==> src/rtl/xbus_pkg.sv <==
// Shared types and constants for the peripheral-bus controller: FSM state,
// default page map, error data and status-word layout.
package xbus_pkg;

  typedef enum logic [1:0] {
    ST_IDLE,
    ST_WAIT,
    ST_RESP,
    ST_DONE
  } state_t;

  localparam logic [7:0]  GPIO_PAGE    = 8'h40;
  localparam logic [7:0]  SPI_PAGE     = 8'h50;
  localparam logic [7:0]  UART_PAGE    = 8'h60;
  localparam logic [7:0]  SPARE_PAGE   = 8'h70;
  localparam logic [7:0]  STAT_PAGE    = 8'hF0;
  localparam logic [31:0] ERR_DATA_DEF = 32'hFFFF_FFFF;

  localparam int STAT_PAGE_LSB  = 0;
  localparam int STAT_FAULT_BIT = 16;
  localparam int STAT_CNT_LSB   = 24;

  function automatic logic [31:0] status_word(input logic [7:0] cnt,
                                              input logic       flag,
                                              input logic [7:0] pg);
    logic [31:0] word;
    word                        = '0;
    word[STAT_CNT_LSB +: 8]     = cnt;
    word[STAT_FAULT_BIT]        = flag;
    word[STAT_PAGE_LSB +: 8]    = pg;
    return word;
  endfunction

endpackage

==> src/rtl/xbus_decode.sv <==
// Combinational page decoder: one-hot slot select plus slot-hit and
// status-page flags.
module xbus_decode import xbus_pkg::*; #(
  parameter int                AWIDTH     = 8,
  parameter logic [AWIDTH-1:0] SLOT0_ADDR = AWIDTH'(GPIO_PAGE),
  parameter logic [AWIDTH-1:0] SLOT1_ADDR = AWIDTH'(SPI_PAGE),
  parameter logic [AWIDTH-1:0] SLOT2_ADDR = AWIDTH'(UART_PAGE),
  parameter logic [AWIDTH-1:0] SLOT3_ADDR = AWIDTH'(SPARE_PAGE),
  parameter logic [AWIDTH-1:0] STAT_ADDR  = AWIDTH'(STAT_PAGE)
) (
  input  logic [AWIDTH-1:0] page,
  output logic [3:0]        sel,
  output logic              hit,
  output logic              stat
);

  assign sel  = {page == SLOT3_ADDR, page == SLOT2_ADDR,
                 page == SLOT1_ADDR, page == SLOT0_ADDR};
  assign hit  = |sel;
  assign stat = (page == STAT_ADDR);

endmodule

==> src/rtl/xbus_ctrl.sv <==
// Wishbone peripheral-bus controller: routes SERV data-bus accesses to one of
// four IO slots, bounds each access with a timeout and keeps a fault log.
module xbus_ctrl import xbus_pkg::*; #(
  parameter int                AWIDTH     = 8,
  parameter logic [AWIDTH-1:0] SLOT0_ADDR = AWIDTH'(GPIO_PAGE),
  parameter logic [AWIDTH-1:0] SLOT1_ADDR = AWIDTH'(SPI_PAGE),
  parameter logic [AWIDTH-1:0] SLOT2_ADDR = AWIDTH'(UART_PAGE),
  parameter logic [AWIDTH-1:0] SLOT3_ADDR = AWIDTH'(SPARE_PAGE),
  parameter logic [AWIDTH-1:0] STAT_ADDR  = AWIDTH'(STAT_PAGE),
  parameter int                TIMEOUT    = 16,
  parameter logic [31:0]       ERR_DATA   = ERR_DATA_DEF
) (
  input  logic         wb_clk,
  input  logic         wb_rst,
  input  logic [31:0]  wb_dbus_adr,
  input  logic [31:0]  wb_dbus_dat,
  input  logic         wb_dbus_we,
  input  logic         wb_dbus_cyc,
  output logic [31:0]  wb_xbus_rdt,
  output logic         wb_xbus_ack,
  output logic [3:0]   slot_cyc,
  input  logic [3:0]   slot_ack,
  input  logic [127:0] slot_rdt,
  output logic         fault
);

  state_t            state, next_state;
  logic [AWIDTH-1:0] page, page_q;
  logic [3:0]        dec_sel, sel_q;
  logic              dec_hit, dec_stat;
  logic              stat_q, we_q;
  logic [7:0]        timer;
  logic [31:0]       rdt_q;
  logic [7:0]        fault_cnt, fault_page;
  logic              sel_ack, timeout, fault_event;
  logic [31:0]       sel_rdt;

  // Write data and the in-page offset are not routed by this block.
  logic unused_bits;
  assign unused_bits = ^{wb_dbus_dat, wb_dbus_adr[31-AWIDTH:0]};

  assign page = wb_dbus_adr[31 -: AWIDTH];

  xbus_decode #(
    .AWIDTH    (AWIDTH),
    .SLOT0_ADDR(SLOT0_ADDR),
    .SLOT1_ADDR(SLOT1_ADDR),
    .SLOT2_ADDR(SLOT2_ADDR),
    .SLOT3_ADDR(SLOT3_ADDR),
    .STAT_ADDR (STAT_ADDR)
  ) u_decode (
    .page(page),
    .sel (dec_sel),
    .hit (dec_hit),
    .stat(dec_stat)
  );

  // Only the selected slot's ack/data can reach the CPU.
  always_comb begin
    // NOTE: every comb output gets a default first so no latch is inferred.
    sel_ack = 1'b0;
    sel_rdt = '0;
    for (int i = 0; i < 4; i++) begin
      if (sel_q[i]) begin
        sel_ack = sel_ack | slot_ack[i];
        sel_rdt = sel_rdt | slot_rdt[32*i +: 32];
      end
    end
  end

  assign timeout     = (timer == 8'(TIMEOUT - 1));
  assign fault_event = (state == ST_IDLE && wb_dbus_cyc && !dec_hit && !dec_stat) ||
                       (state == ST_WAIT && wb_dbus_cyc && !sel_ack && timeout);

  always_ff @(posedge wb_clk) begin
    // NOTE: sequential state uses non-blocking assignments only.
    if (wb_rst) state <= ST_IDLE;
    else        state <= next_state;
  end

  always_comb begin
    next_state = state;
    unique case (state)
      ST_IDLE: if (wb_dbus_cyc) next_state = dec_hit ? ST_WAIT : ST_RESP;
      ST_WAIT: begin
        if (!wb_dbus_cyc)           next_state = ST_IDLE;
        else if (sel_ack || timeout) next_state = ST_RESP;
      end
      ST_RESP: next_state = ST_DONE;
      ST_DONE: if (!wb_dbus_cyc) next_state = ST_IDLE;
      default: next_state = ST_IDLE;
    endcase
  end

  always_comb begin
    slot_cyc    = (state == ST_WAIT) ? sel_q : 4'b0000;
    wb_xbus_ack = (state == ST_RESP);
    wb_xbus_rdt = wb_xbus_ack ? rdt_q : 32'h0;
  end

  always_ff @(posedge wb_clk) begin
    if (wb_rst) begin
      page_q <= '0;
      sel_q  <= '0;
      stat_q <= 1'b0;
      we_q   <= 1'b0;
      timer  <= '0;
      rdt_q  <= '0;
    end else begin
      unique case (state)
        ST_IDLE: if (wb_dbus_cyc) begin
          page_q <= page;
          sel_q  <= dec_sel;
          stat_q <= dec_stat;
          we_q   <= wb_dbus_we;
          timer  <= '0;
          rdt_q  <= dec_stat ? status_word(fault_cnt, fault, fault_page) : ERR_DATA;
        end
        ST_WAIT: begin
          timer <= timer + 8'd1;
          if (sel_ack)      rdt_q <= sel_rdt;
          else if (timeout) rdt_q <= ERR_DATA;
        end
        default: ;
      endcase
    end
  end

  // Fault log; a status-page write clears it as the ack goes out.
  always_ff @(posedge wb_clk) begin
    if (wb_rst || (state == ST_RESP && stat_q && we_q)) begin
      fault      <= 1'b0;
      fault_cnt  <= '0;
      fault_page <= '0;
    end else if (fault_event) begin
      fault      <= 1'b1;
      fault_page <= (state == ST_IDLE) ? 8'(page) : 8'(page_q);
      if (fault_cnt != 8'hFF) fault_cnt <= fault_cnt + 8'd1;
    end
  end

endmodule
==> config.mk <==
export PLATFORM = asap7
export DESIGN_NAME = xbus_ctrl
export DESIGN_NICKNAME = d
export VERILOG_FILES = /design/src/rtl/xbus_pkg.sv /design/src/rtl/xbus_decode.sv /design/src/rtl/xbus_ctrl.sv
export SDC_FILE = /design/constraint.sdc
export NUM_CORES = 1
export LEC_CHECK = 0
export ABC_AREA = 1
export BUFFER_PORTS_ARGS = -buffer_cell BUFx2_ASAP7_75t_R
export CAP_MARGIN = 25
export CORE_ASPECT_RATIO = 1.5
export CORE_MARGIN = 1.2
export CORE_UTILIZATION = 35
export CORNER = TC
export DETAILED_ROUTE_END_ITERATION = 16
export HOLD_SLACK_MARGIN = 3.0
export SLEW_MARGIN = 40
export SYNTH_ARGS = -nofsm -noshare
export SYNTH_HDL_FRONTEND = slang
export SYNTH_HIERARCHICAL = 1
export SYNTH_MINIMUM_KEEP_SIZE = 0
export SYNTH_SLANG_ARGS = --single-unit
==> constraint.sdc <==
# times in ps, capacitances in fF
create_clock -name wb_clk -period 380 [get_ports wb_clk]
set_input_delay 38 -clock wb_clk [delete_from_list [all_inputs] [get_ports wb_clk]]
set_output_delay 38 -clock wb_clk [all_outputs]
set_load 5 [all_outputs]
==> impl_metrics.py, run 1 <==
metrics = {
    "grt": {
        "grt_max_degree": 37,
        "overflow": 0,
        "grt_first_pass_wirelength_mm": 3.22,
        "grt_pass1_vias": 5984,
        "grt_use_total_pct": 8.38,
    },
    "timing": {
        "max_freq_mhz": 2900,
        "setup-tns-final_ps": 0,
        "period_share_pct": 90.6,
        "finalHoldViolations": 0,
        "slew_violations": 0,
        "fin_crit_ps": 344,
        "slew-limit-headroom_pct": 48.1,
        "tightest_slew_ps": 166,
        "setup_viol": 0,
        "rsz0062_at_grt": "no",
        "finClkSkew_ps": 4.67,
    },
    "critical_path": {
        "critPathRequiredTime_ps": 440,
        "reg2reg_from": "state[0]",
        "cpMostUsedCell": "NOR2x1",
        "startpoint_type": "register",
        "setup.worst_path.end_class": "register",
        "crit_path_start": "state[0]",
        "max_stage_delay_ps": 99,
        "r2r_end": "fault_cnt[7]",
        "path_class": "register to register",
        "r2r_slack_ps": 36,
        "crit_slowest_cell": "DFFHQNx1",
        "crit_fanout": 19,
        "worst_ep_arrival_time_ps": 404,
        "crit_path_cell_trace": "NAND2x2, NOR2x2, NAND2x1, NOR2x1, AOI21x1, BUFx3, NOR2x1, OA21x2",
        "worstRegToRegCells": 8,
    },
    "job": {
        "drv_cap": 0,
    },
    "synthesis": {
        "synth_top_area_cell": "DFFHQNx1",
        "synth_nets": 862,
        "synthCells": 662,
        "synth-seq-area-share_pct": 27.2,
        "netlist_top_cells_area": "DFFHQNx1, AOI22x1, NOR2x1",
        "syn-cell-area_um2": 78.2,
        "syn_avg_cell_area_um2": 0.118,
        "ys_warn_count": 33,
        "yosysTopAreaCellShare_pct": 27.2,
        "ys_ff_latch": 73,
        "ys_types": 28,
    },
    "route": {
        "wl_mm": 2.11,
        "vias": 6422,
        "wl_m3_mm": 1.02,
        "m4_length_um": 197,
        "via_per_inst": 6.68,
        "remaining_drc_errors": 0,
        "wl_per_cell_um": 2.19,
        "drt_pass1_iterations": 4,
        "drtIter0Drc": 122,
        "antenna_left": 0,
        "wl_m2_um": 799,
    },
    "cells_and_area": {
        "areaGrowthSynthToFinish_pct": 22.4,
        "diodes": 0,
        "seq_area_um2": 21.3,
        "layout_common_cells": "BUFx2, INVx1, DFFHQNx1, NOR2x1, AOI22x1",
        "multi_input_area_um2": 49.5,
        "fill_cells": 1210,
        "final_common_cell": "BUFx2",
        "fin_nets": 1023,
        "drive_above_1_share_pct": 34.9,
        "stdcell_count": 962,
    },
    "placed_design": {
        "portBuffers": 181,
        "hpwl_mm": 1.63,
        "place_congestion": 0.558,
        "place_inst": 945,
    },
    "clock_tree": {
        "cts_buffers": 9,
        "htreeDepth": 3,
        "hold_buffers": 1,
        "cts_buffer_depth": 2,
        "cts_tree": "done",
        "path_clk_slew_ps": 23,
        "clock_sinks": 73,
        "clockRootBuffer": "BUFx4",
        "cts_setup_buffers": 0,
        "clock_latency_ps": 65,
        "cts-resized-gates": 0,
    },
    "power_and_ir_drop": {
        "p_leak_nw": 79.8,
        "ir_worst_vdd_mv": 2.58,
        "power_density_nw_per_um2": 7750,
    },
    "floorplan": {
        "rows": 67,
        "die_area_um2": 302,
        "core_area_um2": 220,
        "io_pins": 238,
        "die_h_um": 20.7,
        "start_util_pct": 35.6,
        "dieWidth_um": 14.6,
    },
    "hold_path": {
        "hp-class": "primary input to register",
        "hp-start": "wb_rst",
        "whs_path_depth": 3,
        "holdPathEnd": "state[0]",
    },
    "run_status": {
        "outcome": "finished clean",
    },
}
## worst max-delay path, delay by kind of cell, from the launching register on
kind                   cells  cell delay (ps)
flip-flops                 1               99
AND/OR/NAND/NOR            5              149
AO/OA/AOI/OAI              2               40
buffers and inverters      1               43
## worst max path at each step
stage / endpoint / cells past startpoint
2_1_floorplan: fault_cnt[0] / 8
3_3_place_gp: fault_page[4] / 5
3_5_place_dp: fault_page[5] / 5
4_1_cts: fault_page[6] / 5
5_1_grt: fault_page[6] / 5
6_report: fault_cnt[7] / 8
## cells by family (layout without fill, tap and decap cells)
| logic type | count (synthesis) | count (layout) | share of synthesized area (%) |
|---|---|---|---|
| and+or+nand+nor | 256 | 256 | 30.6 |
| AOI/OAI and AO/OA | 196 | 196 | 31.4 |
| buffers and inverters | 131 | 297 | 9.48 |
| DFF | 73 | 73 | 27.2 |
| xor gates and xnor gates | 6 | 6 | 1.23 |
## cells in the mapped netlist (all sizes together)
master / instances
INV: 82
NOR2: 74
DFFHQN: 73
AOI22: 66
AND3: 60
NAND2: 55
BUF: 49
AO21: 41
OAI21: 24
AND2: 22
OA211: 21
AND4: 17
AOI211: 17
OR3: 13
AOI21: 12
NAND3: 10
OA21: 10
XOR2: 6
NOR3: 3
OAI22: 3
AO22: 2
OR2: 1
OR4: 1
## registers in the layout, summed over array words and instances (netlist names), 2 cells and up
name and flops:
sel_q 4, fault_page 8, state 2, rdt_q 32, fault_cnt 8, page_q 8
timer 8
## layout make-up
cell class                 count  area share, %
multi-input combinational    458           51.7
sequential                    73           22.3
timing repair buffer         199           15.7
tap                          134           4.09
inverter                      82           3.87
clock buffer                  15           2.21
clock inverter                 1          0.122
## stage by stage
| step | area, um2 | util, % | hold slack [ps] | power, mW | setup WS, ps |
|---|---|---|---|---|---|
| 2_1_floorplan | 78.2 | - | 50.4 | 0.495 | 91.5 |
| 3_3_place_gp | 93.3 | 42.5 | 59.5 | 0.559 | 35.1 |
| 3_5_place_dp | 93.3 | 42.5 | 58.9 | 0.559 | 32.8 |
| 4_1_cts | 95.6 | 43.5 | 7.42 | 0.745 | 33.9 |
| 5_1_grt | 95.6 | 43.5 | 8.32 | 0.765 | 21.8 |
| 6_report | 95.6 | 43.5 | 7.43 | 0.741 | 35.6 |
## report_power, final
group | internal [mW] | switching [mW]
clock | 0.108 | 0.0839
sequential | 0.263 | 0.0158
combinational | 0.108 | 0.162
## per-layer routing
metal,vias to the layer above,part of all wire [%],global-route usage [%]
M3,376,48,17.0
M1,2607,-,-
M2,3352,38,18.5
M6,0,0,0
M5,0,4.5,2.93
M7,-,0,0
M4,87,9.3,2.26
Power figures use the tool's default switching activity.
==> run 2: changes to the inputs <==
--- a/config.mk
+++ b/config.mk
@@ -9,7 +9,7 @@
 export BUFFER_PORTS_ARGS = -buffer_cell BUFx2_ASAP7_75t_R
 export CAP_MARGIN = 25
 export CORE_ASPECT_RATIO = 1.5
-export CORE_MARGIN = 1.2
+export CORE_MARGIN = 1
 export CORE_UTILIZATION = 35
 export CORNER = TC
 export DETAILED_ROUTE_END_ITERATION = 16
==> impl_metrics.py, run 2 (synthesized netlist as in run 1, its figures left out) <==
metrics = {
    "critical_path": {
        "reg2reg_from": "state[0]",
        "setup.worst_path.end_class": "output port",
        "critPathRequiredTime_ps": 342,
        "worstRegToRegCells": 5,
        "r2r_slack_ps": 58,
        "crit_path_start": "state[0]",
        "startpoint_type": "register",
        "crit_fanout": 34,
        "path_class": "register to output port",
        "worst_ep_arrival_time_ps": 293,
    },
    "clock_tree": {
        "cts_setup_buffers": 0,
        "path_clk_slew_ps": 25,
        "cts_buffer_depth": 2,
        "htreeDepth": 3,
        "clockRootBuffer": "BUFx4",
        "clock_sinks": 73,
        "clock_latency_ps": 65,
        "cts-resized-gates": 0,
        "cts_tree": "done",
        "cts_buffers": 9,
        "hold_buffers": 0,
    },
    "hold_path": {
        "hp-start": "slot_rdt[28]",
        "hp-class": "primary input to register",
        "whs_path_depth": 4,
    },
    "route": {
        "antenna_left": 0,
        "drtIter0Drc": 216,
        "vias": 6468,
        "remaining_drc_errors": 0,
        "wl_per_cell_um": 2.19,
        "wl_mm": 2.11,
        "via_per_inst": 6.73,
        "drt_pass1_iterations": 4,
    },
    "floorplan": {
        "dieWidth_um": 14.2,
        "die_h_um": 20.3,
        "rows": 67,
        "core_area_um2": 220,
        "die_area_um2": 288,
        "start_util_pct": 35.6,
        "io_pins": 238,
    },
    "timing": {
        "slew-limit-headroom_pct": 44.7,
        "setup_ws_ps": 49.1,
        "period_share_pct": 87.1,
        "fin_crit_ps": 331,
        "slew_violations": 0,
        "setup_viol": 0,
        "tightest_slew_ps": 177,
        "rsz0062_at_grt": "no",
        "max_freq_mhz": 3020,
        "fin_hold_ws_ps": 21.6,
        "setup-tns-final_ps": 0,
        "finalHoldViolations": 0,
        "finClkSkew_ps": 5.01,
    },
    "power_and_ir_drop": {
        "p_leak_nw": 78.3,
        "power_density_nw_per_um2": 7330,
        "ir_worst_vdd_mv": 1.85,
        "p_total_mw": 0.695,
    },
    "run_status": {
        "outcome": "finished clean",
    },
    "cells_and_area": {
        "areaGrowthSynthToFinish_pct": 21.3,
        "top_register": "rdt_q",
        "diodes": 0,
        "largest_reg_flops": 32,
        "drive_above_1_share_pct": 34.8,
        "layout_common_cells": "BUFx2, INVx1, DFFHQNx1, NOR2x1, AOI22x1",
        "fin_nets": 1023,
        "final_common_cell": "BUFx2",
    },
    "grt": {
        "grt_first_pass_wirelength_mm": 3.13,
        "grt_use_total_pct": 8.67,
        "grt_pass1_vias": 5952,
        "grt_max_degree": 36,
        "overflow": 0,
    },
    "placed_design": {
        "place_congestion": 0.567,
        "place_ws_ps": 53.5,
        "hpwl_mm": 1.61,
        "portBuffers": 181,
    },
    "job": {
        "drv_cap": 0,
    },
}
[run 2: changes by cell type in the layout (fill, tap and decap cells not counted), sizes merged]
cell and delta:
INV +3, BUF -4
[run 2: final cells by class]
type | instances | area, um2
clock inverters | 4 | 0.321
clock buffers | 11 | 1.24
inverters | 82 | 3.70
repair buffers | 199 | 14.9
fillers | 1214 | 125
flip-flops and latches | 73 | 21.3
multi-input cells | 458 | 49.5
well taps | 134 | 3.91
[run 2: power by group]
| part | leakage, nW | total, mW | internal [mW] | switching (mW) |
|---|---|---|---|---|
| combinational | 60.0 | 0.271 | 0.108 | 0.162 |
| sequential | 16.5 | 0.278 | 0.263 | 0.0153 |
| clock | 1.88 | 0.146 | 0.0632 | 0.0830 |
| total | 78.3 | 0.695 | 0.434 | 0.260 |
[run 2: critical path: stages (launching register included)]
cell	delay (ps)
DFFHQNx1	87
BUFx3	58
AND3x1	37
BUFx2	29
[run 2: through the flow]
| stage | utilization [%] | std cells | area [um2] |
|---|---|---|---|
| finish | 43.1 | 961 | 94.8 |
| CTS | 43.1 | 961 | 94.8 |
| global route | 43.1 | 961 | 94.8 |
| global placement | 42.4 | 946 | 93.3 |
| floorplan | - | 662 | 78.2 |
| detailed placement | 42.4 | 946 | 93.3 |
[run 2: worst paths after layout]
kind,to
hold / removal,rdt_q[28]
hold reg to reg,rdt_q[3]
setup reg to reg,fault_page[6]
setup / recovery,wb_xbus_rdt[10]
[run 2: layer usage]
| layer | track usage, % | vias up | wire, um |
|---|---|---|---|
| M7 | 0 | - | 0 |
| M6 | 0 | 0 | 0 |
| M5 | 2.66 | 0 | 85 |
| M4 | 2.26 | 88 | 199 |
| M3 | 18.6 | 345 | 1060 |
| M2 | 18.4 | 3429 | 765 |
| M1 | - | 2606 | - |
==> run 3: changes to the inputs <==
--- a/config.mk
+++ b/config.mk
@@ -14,6 +14,7 @@
 export CORNER = TC
 export DETAILED_ROUTE_END_ITERATION = 16
 export HOLD_SLACK_MARGIN = 3.0
+export PLACE_DENSITY = 0.67
 export SLEW_MARGIN = 40
 export SYNTH_ARGS = -nofsm -noshare
 export SYNTH_HDL_FRONTEND = slang
==> impl_metrics.py, run 3 (synthesized netlist as in run 1, its figures left out) <==
metrics = {
    "grt": {
        "grt_pass1_vias": 6144,
        "grt_max_degree": 35,
        "overflow": 0,
        "grt_use_total_pct": 8.47,
        "grt_first_pass_wirelength_mm": 3.07,
    },
    "power_and_ir_drop": {
        "intPower_mw": 0.471,
        "p_leak_nw": 79.4,
        "clkPwrFrac_pct": 25.0,
        "power_density_nw_per_um2": 7670,
        "ir_worst_vdd_mv": 2.63,
        "swShare_pct": 35.7,
        "comb_power_share_pct": 37.0,
        "power.switching_mw": 0.261,
        "seq_power_share_pct": 38.0,
    },
    "placed_design": {
        "portBuffers": 181,
        "place_congestion": 0.553,
        "place_inst": 948,
        "place_ws_ps": 42.0,
        "hpwl_mm": 1.58,
    },
    "timing": {
        "slew_violations": 0,
        "finClkSkew_ps": 4.73,
        "fin_crit_ps": 337,
        "setup_viol": 0,
        "finalHoldViolations": 0,
        "rsz0062_at_grt": "no",
        "setup-tns-final_ps": 0,
        "tightest_slew_ps": 167,
        "max_freq_mhz": 2970,
        "setup_ws_ps": 43.3,
        "slew-limit-headroom_pct": 47.9,
        "period_share_pct": 88.6,
    },
    "critical_path": {
        "crit_fanout": 11,
        "path_class": "register to register",
        "worst_ep_arrival_time_ps": 388,
        "startpoint_type": "register",
        "setup.worst_path.end_class": "register",
        "critPathRequiredTime_ps": 431,
    },
    "hold_path": {
        "hp-class": "primary input to register",
    },
    "clock_tree": {
        "clockRootBuffer": "BUFx4",
        "cts_buffers": 9,
        "cts-resized-gates": 0,
        "cts_buffer_depth": 2,
        "path_clk_slew_ps": 25,
        "cts_setup_buffers": 0,
        "htreeDepth": 3,
        "clock_sinks": 73,
        "hold_buffers": 0,
        "cts_tree": "done",
        "clock_latency_ps": 65,
    },
    "floorplan": {
        "start_util_pct": 35.6,
        "dieWidth_um": 14.2,
        "core_area_um2": 220,
        "die_h_um": 20.3,
        "io_pins": 238,
        "die_area_um2": 288,
        "rows": 67,
    },
    "cells_and_area": {
        "top_register": "rdt_q",
        "diodes": 0,
        "layout_common_cells": "BUFx2, INVx1, DFFHQNx1, NOR2x1, AOI22x1",
        "largest_reg_flops": 32,
        "areaGrowthSynthToFinish_pct": 22.2,
        "final_common_cell": "BUFx2",
        "drive_above_1_share_pct": 35.1,
        "fin_nets": 1025,
        "final_core_util_pct": 43.5,
        "stdcell_count": 964,
    },
    "route": {
        "wl_per_cell_um": 2.11,
        "antenna_left": 0,
        "drtIter0Drc": 138,
        "via_per_inst": 6.73,
        "vias": 6490,
        "remaining_drc_errors": 0,
        "drt_pass1_iterations": 4,
        "wl_mm": 2.03,
    },
    "run_status": {
        "outcome": "finished clean",
    },
    "job": {
        "drv_cap": 0,
    },
}
==> run 3: area by class of cell <==
type,instances,area [um2]
clock inverter,2,0.175
timing repair buffer,201,15.1
fill,1202,124
clock buffer,14,1.91
tap,134,3.91
inverter,82,3.70
multi-input combinational,458,49.5
sequential,73,21.3
==> run 3: power by group through the flow <==
stage                     logic (mW)  clock network [mW]  registers [mW]
after CTS                      0.272               0.183           0.279
after detailed placement       0.271                   0           0.288
after global placement         0.270                   0           0.288
after floorplan                0.209                   0           0.286
final                          0.271               0.183           0.278
after global routing           0.285               0.192           0.280
==> run 3: worst max-delay path, cell delays in order, from the launching register on <==
cell and delay [ps]:
DFFHQNx1 90, INVx2 45, NOR2x1 29, AO21x1 68, INVx1 54, AND3x1 34
==> run 3: per-stage QoR <==
| step | hold WS (ps) | power (mW) | instance area, um2 |
|---|---|---|---|
| finish | 19.6 | 0.732 | 95.5 |
| global route | 17.9 | 0.756 | 95.5 |
| CTS | 18.5 | 0.734 | 95.5 |
| detailed placement | 58.8 | 0.559 | 93.4 |
| global placement | 59.6 | 0.558 | 93.4 |
| floorplan | 50.4 | 0.495 | 78.2 |
==> run 3: worst paths after layout <==
kind / from / slack (ps) / cells past startpoint / end
worst min-delay path: wb_rst / 20 / 2 / state[0]
worst max-delay path: state[0] / 43 / 5 / fault_page[6]
worst max register to register: state[0] / 43 / 5 / fault_page[6]
worst min register to register: rdt_q[0] / 59 / 1 / rdt_q[0]
==> run 3: routing by layer <==
metal / track usage (%) / wire length (um)
M7: 0 / 0
M6: 0 / 0
M5: 3.54 / 127
M4: 2.22 / 201
M3: 17.7 / 996
M2: 17.7 / 705
